===== config.mk =====
export PLATFORM = asap7
export DESIGN_NAME = count_controller
export DESIGN_NICKNAME = d
export VERILOG_FILES = /design/src/rtl/count_controller.sv
export SDC_FILE = /design/constraint.sdc
export NUM_CORES = 1
export LEC_CHECK = 0
export ABC_AREA = 0
export BUFFER_PORTS_ARGS = -buffer_cell BUFx2_ASAP7_75t_R
export CAP_MARGIN = 20
export CORE_MARGIN = 1
export CORE_UTILIZATION = 50
export CORNER = WC
export CTS_CLUSTER_DIAMETER = 40
export CTS_CLUSTER_SIZE = 8
export DETAILED_ROUTE_END_ITERATION = 8
export GPL_TIMING_DRIVEN = 0
export PLACE_DENSITY = 0.74
export SYNTH_ARGS = -nofsm -noshare
export SYNTH_HDL_FRONTEND = slang
export SYNTH_SLANG_ARGS = --single-unit

===== constraint.sdc =====
# times in ps, capacitances in fF
create_clock -name clk -period 620 [get_ports clk]
set_input_delay 93 -clock clk [delete_from_list [all_inputs] [get_ports clk]]
set_output_delay 93 -clock clk [all_outputs]
set_load 5 [all_outputs]

===== src/rtl/count_controller.sv =====
// rtl/count_controller.sv - prescaled up/down/bounce/one-shot count controller with run/pause/step FSM
module count_controller #(
  parameter int CNT_W = 4,
  parameter int PRE_W = 32
) (
  input  logic             clk,
  input  logic             rst,
  input  logic [4:0]       s,
  input  logic [1:0]       mode,
  input  logic             start,
  input  logic             stop,
  input  logic             step,
  output logic [CNT_W-1:0] cnt,
  output logic             tick,
  output logic             ud,
  output logic [1:0]       state,
  output logic             done
);

  localparam logic [1:0] IDLE  = 2'd0;
  localparam logic [1:0] RUN   = 2'd1;
  localparam logic [1:0] PAUSE = 2'd2;
  localparam logic [1:0] DONE  = 2'd3;

  localparam logic [1:0] M_UP     = 2'd0;
  localparam logic [1:0] M_DOWN   = 2'd1;
  localparam logic [1:0] M_BOUNCE = 2'd2;

  localparam logic [CNT_W-1:0] CNT_ONE  = CNT_W'(1);
  localparam logic [CNT_W-1:0] CNT_ONES = {CNT_W{1'b1}};
  localparam logic [PRE_W-1:0] PRE_ONE  = PRE_W'(1);

  logic [1:0]       state_q, state_d;
  logic [CNT_W-1:0] cnt_q, cnt_d;
  logic             ud_q, ud_d;
  logic             tick_q, tick_d;
  logic             done_q, done_d;
  logic [PRE_W-1:0] pre_q, pre_d;
  logic [1:0]       mode_q, mode_d;
  logic [4:0]       s_q, s_d;

  logic [PRE_W-1:0] pre_max;
  logic             pre_en;
  logic             adv;

  // Next-state: FSM commands first, then prescaler counting, then the advance itself
  always_comb begin
    state_d = state_q;
    cnt_d   = cnt_q;
    ud_d    = ud_q;
    pre_d   = pre_q;
    mode_d  = mode_q;
    s_d     = s_q;
    tick_d  = 1'b0;
    pre_en  = 1'b0;
    adv     = 1'b0;
    pre_max = (PRE_ONE << s_q) - PRE_ONE;

    case (state_q)
      IDLE: begin
        if (start && !stop) begin
          state_d = RUN;
          mode_d  = mode;
          s_d     = s;
          pre_d   = '0;
          cnt_d   = (mode == M_DOWN) ? CNT_ONES : '0;
          ud_d    = (mode != M_DOWN);
        end
      end
      RUN: begin
        if (stop) begin
          state_d = PAUSE;
        end else begin
          pre_en = 1'b1;
        end
      end
      PAUSE: begin
        if (stop) begin
          state_d = IDLE;
          cnt_d   = '0;
          pre_d   = '0;
          ud_d    = 1'b1;
        end else if (start) begin
          // The resume edge is already a counting cycle, continuing from the held prescaler
          state_d = RUN;
          pre_en  = 1'b1;
        end else if (step) begin
          adv = 1'b1;
        end
      end
      default: begin
        if (stop) begin
          state_d = IDLE;
          cnt_d   = '0;
          pre_d   = '0;
          ud_d    = 1'b1;
        end else if (start) begin
          state_d = RUN;
          cnt_d   = '0;
          pre_d   = '0;
          s_d     = s;
        end
      end
    endcase

    if (pre_en) begin
      if (pre_q == pre_max) begin
        pre_d = '0;
        adv   = 1'b1;
      end else begin
        pre_d = pre_q + PRE_ONE;
      end
    end

    if (adv) begin
      tick_d = 1'b1;
      s_d    = s;
      case (mode_q)
        M_UP:   cnt_d = cnt_q + CNT_ONE;
        M_DOWN: cnt_d = cnt_q - CNT_ONE;
        M_BOUNCE: begin
          if (ud_q) begin
            if (cnt_q == CNT_ONES) begin
              ud_d  = 1'b0;
              cnt_d = CNT_ONES - CNT_ONE;
            end else begin
              cnt_d = cnt_q + CNT_ONE;
            end
          end else begin
            if (cnt_q == '0) begin
              ud_d  = 1'b1;
              cnt_d = CNT_ONE;
            end else begin
              cnt_d = cnt_q - CNT_ONE;
            end
          end
        end
        default: begin
          cnt_d = cnt_q + CNT_ONE;
          if (cnt_q == CNT_ONES - CNT_ONE) begin
            state_d = DONE;
          end
        end
      endcase
    end

    done_d = (state_d == DONE);
  end

  // State registers with synchronous active-low reset
  always_ff @(posedge clk) begin
    if (!rst) begin
      state_q <= IDLE;
      cnt_q   <= '0;
      ud_q    <= 1'b1;
      tick_q  <= 1'b0;
      done_q  <= 1'b0;
      pre_q   <= '0;
      mode_q  <= 2'd0;
      s_q     <= 5'd0;
    end else begin
      state_q <= state_d;
      cnt_q   <= cnt_d;
      ud_q    <= ud_d;
      tick_q  <= tick_d;
      done_q  <= done_d;
      pre_q   <= pre_d;
      mode_q  <= mode_d;
      s_q     <= s_d;
    end
  end

  assign cnt   = cnt_q;
  assign tick  = tick_q;
  assign ud    = ud_q;
  assign state = state_q;
  assign done  = done_q;

endmodule


==> results.toml, run 1 <==
[yosys]
ys_seq_elements = 48
syn_inst = 436
yosysTopAreaCell = "DFFHQNx1"
syn_area_um2 = 52.2
synth.avg_cell_area_um2 = 0.120
seq_area_frac_synth_pct = 26.8
synth_top_area_share_pct = 26.8
synth_warnings = 1
synth.area.top_cells = "DFFHQNx1 27%, AO21x1 6.2%, OR3x1 5.7%"
syn_nets = 448
ys_types = 37

[timing]
fin_hold_ws_ps = 65.2
rsz0062_at_grt = "true"
setup_viol = 3
tightest_slew_ps = 110
slew_headroom_pct = 65.7
setup_ws_ps = -11.5
fmax_ghz = 1.58
hold_viol_final = 0
slew_viol_final = 0
timing.setup.tns_ps = -28.3
fin_worst_skew_ps = 10.5
min_period_ps = 631
period_share_pct = 102

[critical_path]
worstPathArrival_ps = 709
crit_fanout = 8
cp-start-kind = "flip-flop"
end_kind = "flip-flop"
crit_type = "reg2reg"
cp.required_ps = 697
crit_chain = "BUFx6f > BUFx12f > OR4x1 > AO21x1 > AO32x1 > AOI211x1 > AND5x2 > OA211x2 > AOI21x1 > BUFx6f > NAND2x2 > OA211x2 > BUFx3"
crit_slowest_cell = "DFFHQNx1"
critPathMaxStageDelay_ps = 95

[placement]
dp.cells = 529
gp_congestion = 0.575
io_buffers = 19
dp_slack_ps = -44.2
hpwl_um = 800

[power_and_ir_drop]
ir_drop_mv = 1.19
power_leakage_nw = 814
report.power.total_mw = 0.161
powerDensity_mw_per_mm2 = 2690

[grt]
grt_pass1_wl_um = 1750
grt_overflow = 0
first_global_vias = 3795
grtUsageTotal_pct = 8.97
grt_max_degree = 15

[clock_tree]
clock-sinks = 48
h-tree-depth = 2
numCtsBuffers = 5
clock-root-buffer = "BUFx2"
insertion_delay_ps = 88
cts_tree = "built"
clk_pin_slew_worst_paths_ps = 69
clock_path_buffers = 2

[die]
core_um2 = 101
initial_core_util_pct = 51.5
die_h_um = 12.2
rows = 37
io_pins = 21
die_x_um = 12.2
die-area_um2 = 149

[worst_hold_path]
hold_class = "in2reg"

[final_layout]
diodes = 0
final_cells = 563
final_layout_size_suffix_gt1_share_pct = 40.3
fillers = 526
num-nets-final = 500
area_delta_synth_final_pct = 14.6

[route]
via_per_inst = 7.33
drc = 0
vias = 4124
wirelength_um = 1100
drtIter0Drc = 95
dr.pass1.iters = 4
ant_nets = 0
wire_per_inst_um = 1.95

[status]
violations = "negative setup slack"
status = "finished, violations left"

[job]
drv_cap = 0
## power breakdown
| part | internal, mW | switching [mW] |
|---|---|---|
| Combinational | 0.0208 | 0.0220 |
| Sequential | 0.0737 | 0.00129 |
| Clock | 0.0194 | 0.0229 |
| Total | 0.114 | 0.0462 |
## metal layers
layer  wire length (um)  up-vias  track usage [%]
M1                    -     1639                -
M2                  407     2218             20.5
M3                  554      238             18.3
M4                  107       29             2.27
M5                   27        0             2.38
M6                    0        0                0
M7                    0        -                0
## Yosys cell counts
library cell	count
AND2x2	27
AO22x1	3
INVx2	1
NAND3x1	2
BUFx2	27
BUFx6f	3
AND5x1	6
OR3x1	34
DFFHQNx1	48
BUFx12f	1
NOR2x1	9
AND2x4	1
AOI211x1	3
OR5x1	7
AND4x1	8
OA211x2	20
AO221x1	3
OAI22x1	1
OA31x2	2
AO32x1	1
AO21x1	37
OR2x2	12
AOI221x1	3
AND5x2	1
XOR2x2	13
OA21x2	8
OR4x1	15
INVx1	39
NAND2x1	24
BUFx3	7
OA22x2	1
AND3x1	29
NOR3x1	2
AOI22x1	2
OAI21x1	19
XNOR2x2	14
AOI21x1	3
## placed cells by master (no fill, tap or decap), drive strengths merged, types with 8 or more instances in the layout
master / count
AND4: 8
XOR2: 13
XNOR2: 14
OR3: 34
OR4: 15
OA21: 8
OR2: 12
AO21: 37
AND2: 28
INV: 40
AND3: 29
OA211: 20
OAI21: 19
DFFHQN: 48
NOR2: 9
BUF: 91
NAND2: 24
## worst max-delay path, delay by kind of cell, from the launching register on
family | cells | cell delay, ps
AO/OA/AOI/OAI | 6 | 238
flip-flops | 1 | 95
buffers and inverters | 4 | 127
AND/OR/NAND/NOR | 3 | 158
## final cells by class
cell class | count | area [um2] | share of cell area [%]
buffer | 28 | 2.83 | 4.73
clock buffer | 8 | 0.889 | 1.49
inverter | 40 | 1.78 | 2.98
multi-input combinational | 310 | 33.6 | 56.2
sequential | 48 | 14.0 | 23.4
tap | 74 | 2.16 | 3.61
timing repair buffer | 55 | 4.55 | 7.61
## sequential cells by signal (all words and copies together) (netlist names)
| register | flops |
|---|---|
| state | 2 |
| pre_q | 32 |
| ud | 1 |
| done | 1 |
| cnt | 4 |
| tick | 1 |
| s_q | 5 |
| mode_q | 2 |
## cell families after synthesis
| kind of cell | synth area share [%] |
|---|---|
| flops | 26.8 |
| compound gates | 23.1 |
| simple gates | 32.1 |
| xor+xnor | 8.30 |
| buf+inv | 9.67 |
## path summary, 6_finish.rpt
kind | startpoint | endpoint | slack, ps | cells past startpoint
min reg2reg | pre_q[31] | pre_q[31] | 108 | 2
max | s_q[1] | s_q[2] | -11 | 13
max reg2reg | s_q[1] | s_q[2] | -11 | 13
min | rst | tick | 65 | 3
## repair_timing
item                                    CTS  global route
hold buffers                              0             0
setup buffers                            28             9
endpoints found under the setup margin   42            41
resized for setup                        14            16
gates cloned                              0             0
pin swaps                                19            10
## through the flow
| stage | cell area (um2) | utilization (%) |
|---|---|---|
| 6_report | 59.8 | 58.9 |
| 5_1_grt | 59.8 | 58.9 |
| 4_1_cts | 59.0 | 58.1 |
| 3_5_place_dp | 55.8 | 55.0 |
| 3_3_place_gp | 55.8 | 55.0 |
| 2_1_floorplan | 52.2 | - |
(Power assumes the default switching activity.)
==> inputs of run 2 (changes only) <==
- SETUP_SLACK_MARGIN: unset -> 15.0
==> run 2 against run 1 <==
Net effect:
- die area stayed put
- clock power hardly changed
- clock-buffer cell count stayed put
- utilization is 0.43 points higher
- the run now ends clean
- sequential power hardly changed
- highest routed layer unchanged
- setup slack better by 13 ps
==> results.toml, run 2 (synthesis gave the netlist of run 1 again) <==
[clock_tree]
numCtsBuffers = 5
h-tree-depth = 2
hold_buffers = 0
clock_path_buffers = 2
clk_pin_slew_worst_paths_ps = 67
insertion_delay_ps = 86
clock-sinks = 48
cts_tree = "built"
clock-root-buffer = "BUFx2"

[critical_path]
end_kind = "flip-flop"
startpoint = "pre_q[12]"
worstPathArrival_ps = 685
r2r-start = "pre_q[12]"
crit_chain = "OR3x1 > OR5x1 > OR5x1 > OR3x1 > OR2x2 > OR4x1 > OR2x2 > XOR2x2 > AND2x2"
crit_type = "reg2reg"
crit_slowest_cell = "DFFHQNx1"
critPathMaxStageDelay_ps = 96
crit_fanout = 4
cp-start-kind = "flip-flop"
cp.required_ps = 687

[timing]
setup_viol = 0
fin_worst_skew_ps = 10.2
timing.setup.tns_ps = 0
rsz0062_at_grt = "true"
fmax_ghz = 1.62
fin_hold_ws_ps = 71.6
hold_viol_final = 0
slew_headroom_pct = 66.1
period_share_pct = 99.7
tightest_slew_ps = 108
slew_viol_final = 0
min_period_ps = 618

[die]
die-area_um2 = 149
die_h_um = 12.2
rows = 37
io_pins = 21
die_x_um = 12.2
core_um2 = 101
initial_core_util_pct = 51.5

[final_layout]
fillers = 556
final_layout_size_suffix_gt1_share_pct = 41.1
diodes = 0
seq_area_um2 = 14.0
area_delta_synth_final_pct = 15.4
fin_area_um2 = 60.2
largest_reg_flops = 32
multi_input_area_um2 = 33.7
final_common_cell = "BUFx2"
regMostFlops = "pre_q"
final_cells = 566
num-nets-final = 503
layout_common_cells = "66 x BUFx2, 48 x DFFHQNx1, 37 x INVx1, 37 x AO21x1, 34 x OR3x1"

[route]
wire_per_inst_um = 1.92
via_per_inst = 7.40
wl_m2_um = 417
vias = 4188
wl_m3_um = 523
drtIter0Drc = 112
route.m4.wl_um = 117
drc = 0
dr.pass1.iters = 4
wirelength_um = 1090
ant_nets = 0

[grt]
grtUsageTotal_pct = 8.96
first_global_vias = 3749
grt_overflow = 0
grt_pass1_wl_um = 1770
grt_max_degree = 15

[job]
drv_cap = 0

[power_and_ir_drop]
power_leakage_nw = 828
powerDensity_mw_per_mm2 = 2680
ir_drop_mv = 1.13

[placement]
dp.cells = 529
gp_congestion = 0.595
dpl_cell_area_um2 = 55.9
hpwl_um = 800
io_buffers = 19

[worst_hold_path]
min_from = "rst"
hold_class = "in2reg"

[status]
status = "completed"
## run 2: cell count changes in the layout (fill, tap and decap cells not counted), sizes merged
cell / before / now
BUF: 91 / 94
## run 2: where the power goes
group,internal [mW],switching [mW]
registers,0.0737,0.00131
clock network,0.0194,0.0228
logic,0.0209,0.0222
total,0.114,0.0463
## run 2: worst max-delay path, delay by kind of cell, from the launching register on
family / cells / cell delay (ps)
AND/OR/NAND/NOR: 8 / 451
flip-flops: 1 / 96
XOR/XNOR: 1 / 52
## run 2: layer usage
metal  vias up  share of wire [%]  GRT usage, %
M1        1646                  -             -
M2        2223                 38          21.8
M3         289                 48          17.7
M4          30                 11          2.22
M5           0                2.7          1.85
M6           0                  0             0
M7           -                  0             0
## run 2: cell type report
class	count	area share (%)
plain buffers	31	5.33
clock buffers	8	1.48
inverters	40	2.98
multi-input cells	310	56.0
flip-flops and latches	48	23.2
well taps	74	3.58
repair buffers	55	7.38
## run 2: timing repair
item	in CTS	in global routing
resized for setup	24	8
setup endpoints to repair	43	46
setup buffers	34	2
pin swaps	17	24
## run 2: path summary, 6_finish.rpt
kind	end	slack, ps	cells past startpoint
worst min-delay path	pre_q[22]	72	2
worst max register to register	pre_q[30]	2	9
worst min register to register	pre_q[31]	108	2
worst max-delay path	pre_q[30]	2	9
## run 2: stage by stage
| step | util, % | power [mW] | setup WS (ps) |
|---|---|---|---|
| CTS | 59.0 | 0.161 | 4.65 |
| detailed placement | 55.1 | 0.119 | -35.6 |
| floorplan | - | 0.112 | 14.2 |
| global placement | 55.1 | 0.118 | -31.2 |
| global route | 59.4 | 0.165 | -12.3 |
| finish | 59.4 | 0.161 | 1.97 |
==> inputs of run 3 (changes only) <==
- CORE_ASPECT_RATIO: unset -> 0.9
==> run 3 against run 2 <==
Net effect:
- final cell count is the same
- first-iteration DRC count shrank 20%
- hold slack gained 6.2 ps
- clock skew shrank 3.6 ps
- critical endpoint unchanged
- sequential power is essentially flat
- critical path type unchanged
- design area grew 2.3%
- largest cell class unchanged
==> results.toml, run 3 (synthesis gave the netlist of run 1 again) <==
[timing]
min_period_ps = 611
setup_ws_ps = 9.21
hold_viol_final = 0
setup_viol = 0
period_share_pct = 98.5
slew_headroom_pct = 65.9
slew_viol_final = 0
fmax_ghz = 1.64
rsz0062_at_grt = "true"
tightest_slew_ps = 109
fin_worst_skew_ps = 6.61
timing.setup.tns_ps = 0

[critical_path]
crit_chain = "BUFx3 > OR4x1 > OR3x1 > OR5x1 > OR3x1 > OR2x2 > OR4x1 > OR2x2 > XOR2x2 > AND2x2"
crit_type = "reg2reg"
startpoint = "pre_q[6]"
r2r-start = "pre_q[6]"
cp.required_ps = 692
end_kind = "flip-flop"
critPathMaxStageDelay_ps = 87
crit_fanout = 4
crit_family = "simple AND/OR/NAND/NOR gates"
r2r_setup_slack_ps = 9
cp_num_buf_inv = 1
worstPathArrival_ps = 682
crit_slowest_cell = "OR5x1"
cp-start-kind = "flip-flop"

[final_layout]
layout_common_cells = "60 x BUFx2, 48 x DFFHQNx1, 37 x INVx1, 37 x AO21x1, 34 x OR3x1"
largest_reg_flops = 32
diodes = 0
final_common_cell = "BUFx2"
final_cells = 566
fin_area_um2 = 61.6
regMostFlops = "pre_q"
area_delta_synth_final_pct = 18.0
final_layout_size_suffix_gt1_share_pct = 41.1
num-nets-final = 507

[die]
die-area_um2 = 149
initial_core_util_pct = 51.6
rows = 35
io_pins = 21
core_um2 = 101
die_x_um = 12.8
die_h_um = 11.7

[clock_tree]
numCtsBuffers = 5
h-tree-depth = 2
hold_buffers = 0
clock-root-buffer = "BUFx4"
clk_pin_slew_worst_paths_ps = 44
clock_path_buffers = 2
cts_tree = "built"
clock-sinks = 48
insertion_delay_ps = 85

[route]
drtIter0Drc = 90
via_per_inst = 7.52
drc = 0
vias = 4256
wirelength_um = 1120
ant_nets = 0
wire_per_inst_um = 1.97
dr.pass1.iters = 4

[power_and_ir_drop]
clkPwrFrac_pct = 34.6
powerDensity_mw_per_mm2 = 2980
p_comb_share_pct = 24.6
internal-power_mw = 0.135
power_frac_seq_pct = 40.8
switchingPower_mw = 0.0482
ir_drop_mv = 1.43
power_leakage_nw = 870
swShare_pct = 26.3

[grt]
first_global_vias = 3830
grt_overflow = 0
grt_pass1_wl_um = 1760
grt_max_degree = 16
grtUsageTotal_pct = 8.97

[worst_hold_path]
hold_class = "in2reg"
min_from = "rst"

[placement]
dp.cells = 525
io_buffers = 19
hpwl_um = 809
dp_slack_ps = -28.6
gp_congestion = 0.608
dpl_cell_area_um2 = 55.7

[status]
status = "completed"

[job]
drv_cap = 0
==> run 3: cell types whose count changed in the layout (fill, tap and decap cells not counted), sizes merged <==
cell	delta
BUF	+4
==> run 3: final cells by class <==
| type | count | area, um2 |
|---|---|---|
| Sequential cell | 48 | 14.0 |
| Multi-Input combinational cell | 310 | 33.8 |
| Clock buffer | 8 | 1.50 |
| Fill cell | 514 | 39.5 |
| Inverter | 40 | 1.79 |
| Buffer | 31 | 3.35 |
| Timing Repair Buffer | 59 | 5.07 |
| Tap cell | 70 | 2.04 |
==> run 3: layer usage <==
metal / wire length, um / part of all wire [%] / vias to the layer above / GRT usage [%]
M6: 0 / 0 / 0 / 0
M1: - / - / 1653 / -
M3: 540 / 48 / 264 / 18.2
M7: 0 / 0 / - / 0
M4: 117 / 10 / 36 / 1.54
M5: 24 / 2.1 / 0 / 1.80
M2: 435 / 39 / 2303 / 21.8
==> run 3: through the flow <==
step | hold slack (ps) | utilization, % | power (mW)
2_1_floorplan | 99.1 | - | 0.112
3_3_place_gp | 107 | 55.2 | 0.118
3_5_place_dp | 107 | 55.2 | 0.118
4_1_cts | 77.7 | 59.5 | 0.182
5_1_grt | 77.2 | 60.9 | 0.188
6_report | 77.8 | 60.9 | 0.184
==> run 3: worst register-to-register path: cells and delay by family (launching register included) <==
kind                   cells  stage delay, ps
XOR/XNOR                   1              52
buffers and inverters      1              34
flip-flops                 1              83
AND/OR/NAND/NOR            8             430
==> run 3: repair_timing <==
| item | CTS | global route |
|---|---|---|
| setup buffers | 35 | 4 |
| cloned | 0 | 1 |
| endpoints found under the setup margin | 43 | 43 |
| pin swaps | 19 | 15 |
| resized for setup | 18 | 25 |
==> run 3: power by group through the flow <==
stage / Combinational [mW] / Clock [mW] / Sequential, mW
floorplan: 0.0344 / 0 / 0.0780
global placement: 0.0401 / 0 / 0.0781
detailed placement: 0.0403 / 0 / 0.0781
CTS: 0.0426 / 0.0640 / 0.0750
global route: 0.0468 / 0.0660 / 0.0750
finish: 0.0452 / 0.0635 / 0.0749
==> run 3: path summary, 6_finish.rpt <==
kind                to  cells after the start
max          pre_q[30]                     10
max reg2reg  pre_q[30]                     10
min               tick                      3
min reg2reg     cnt[2]                      1
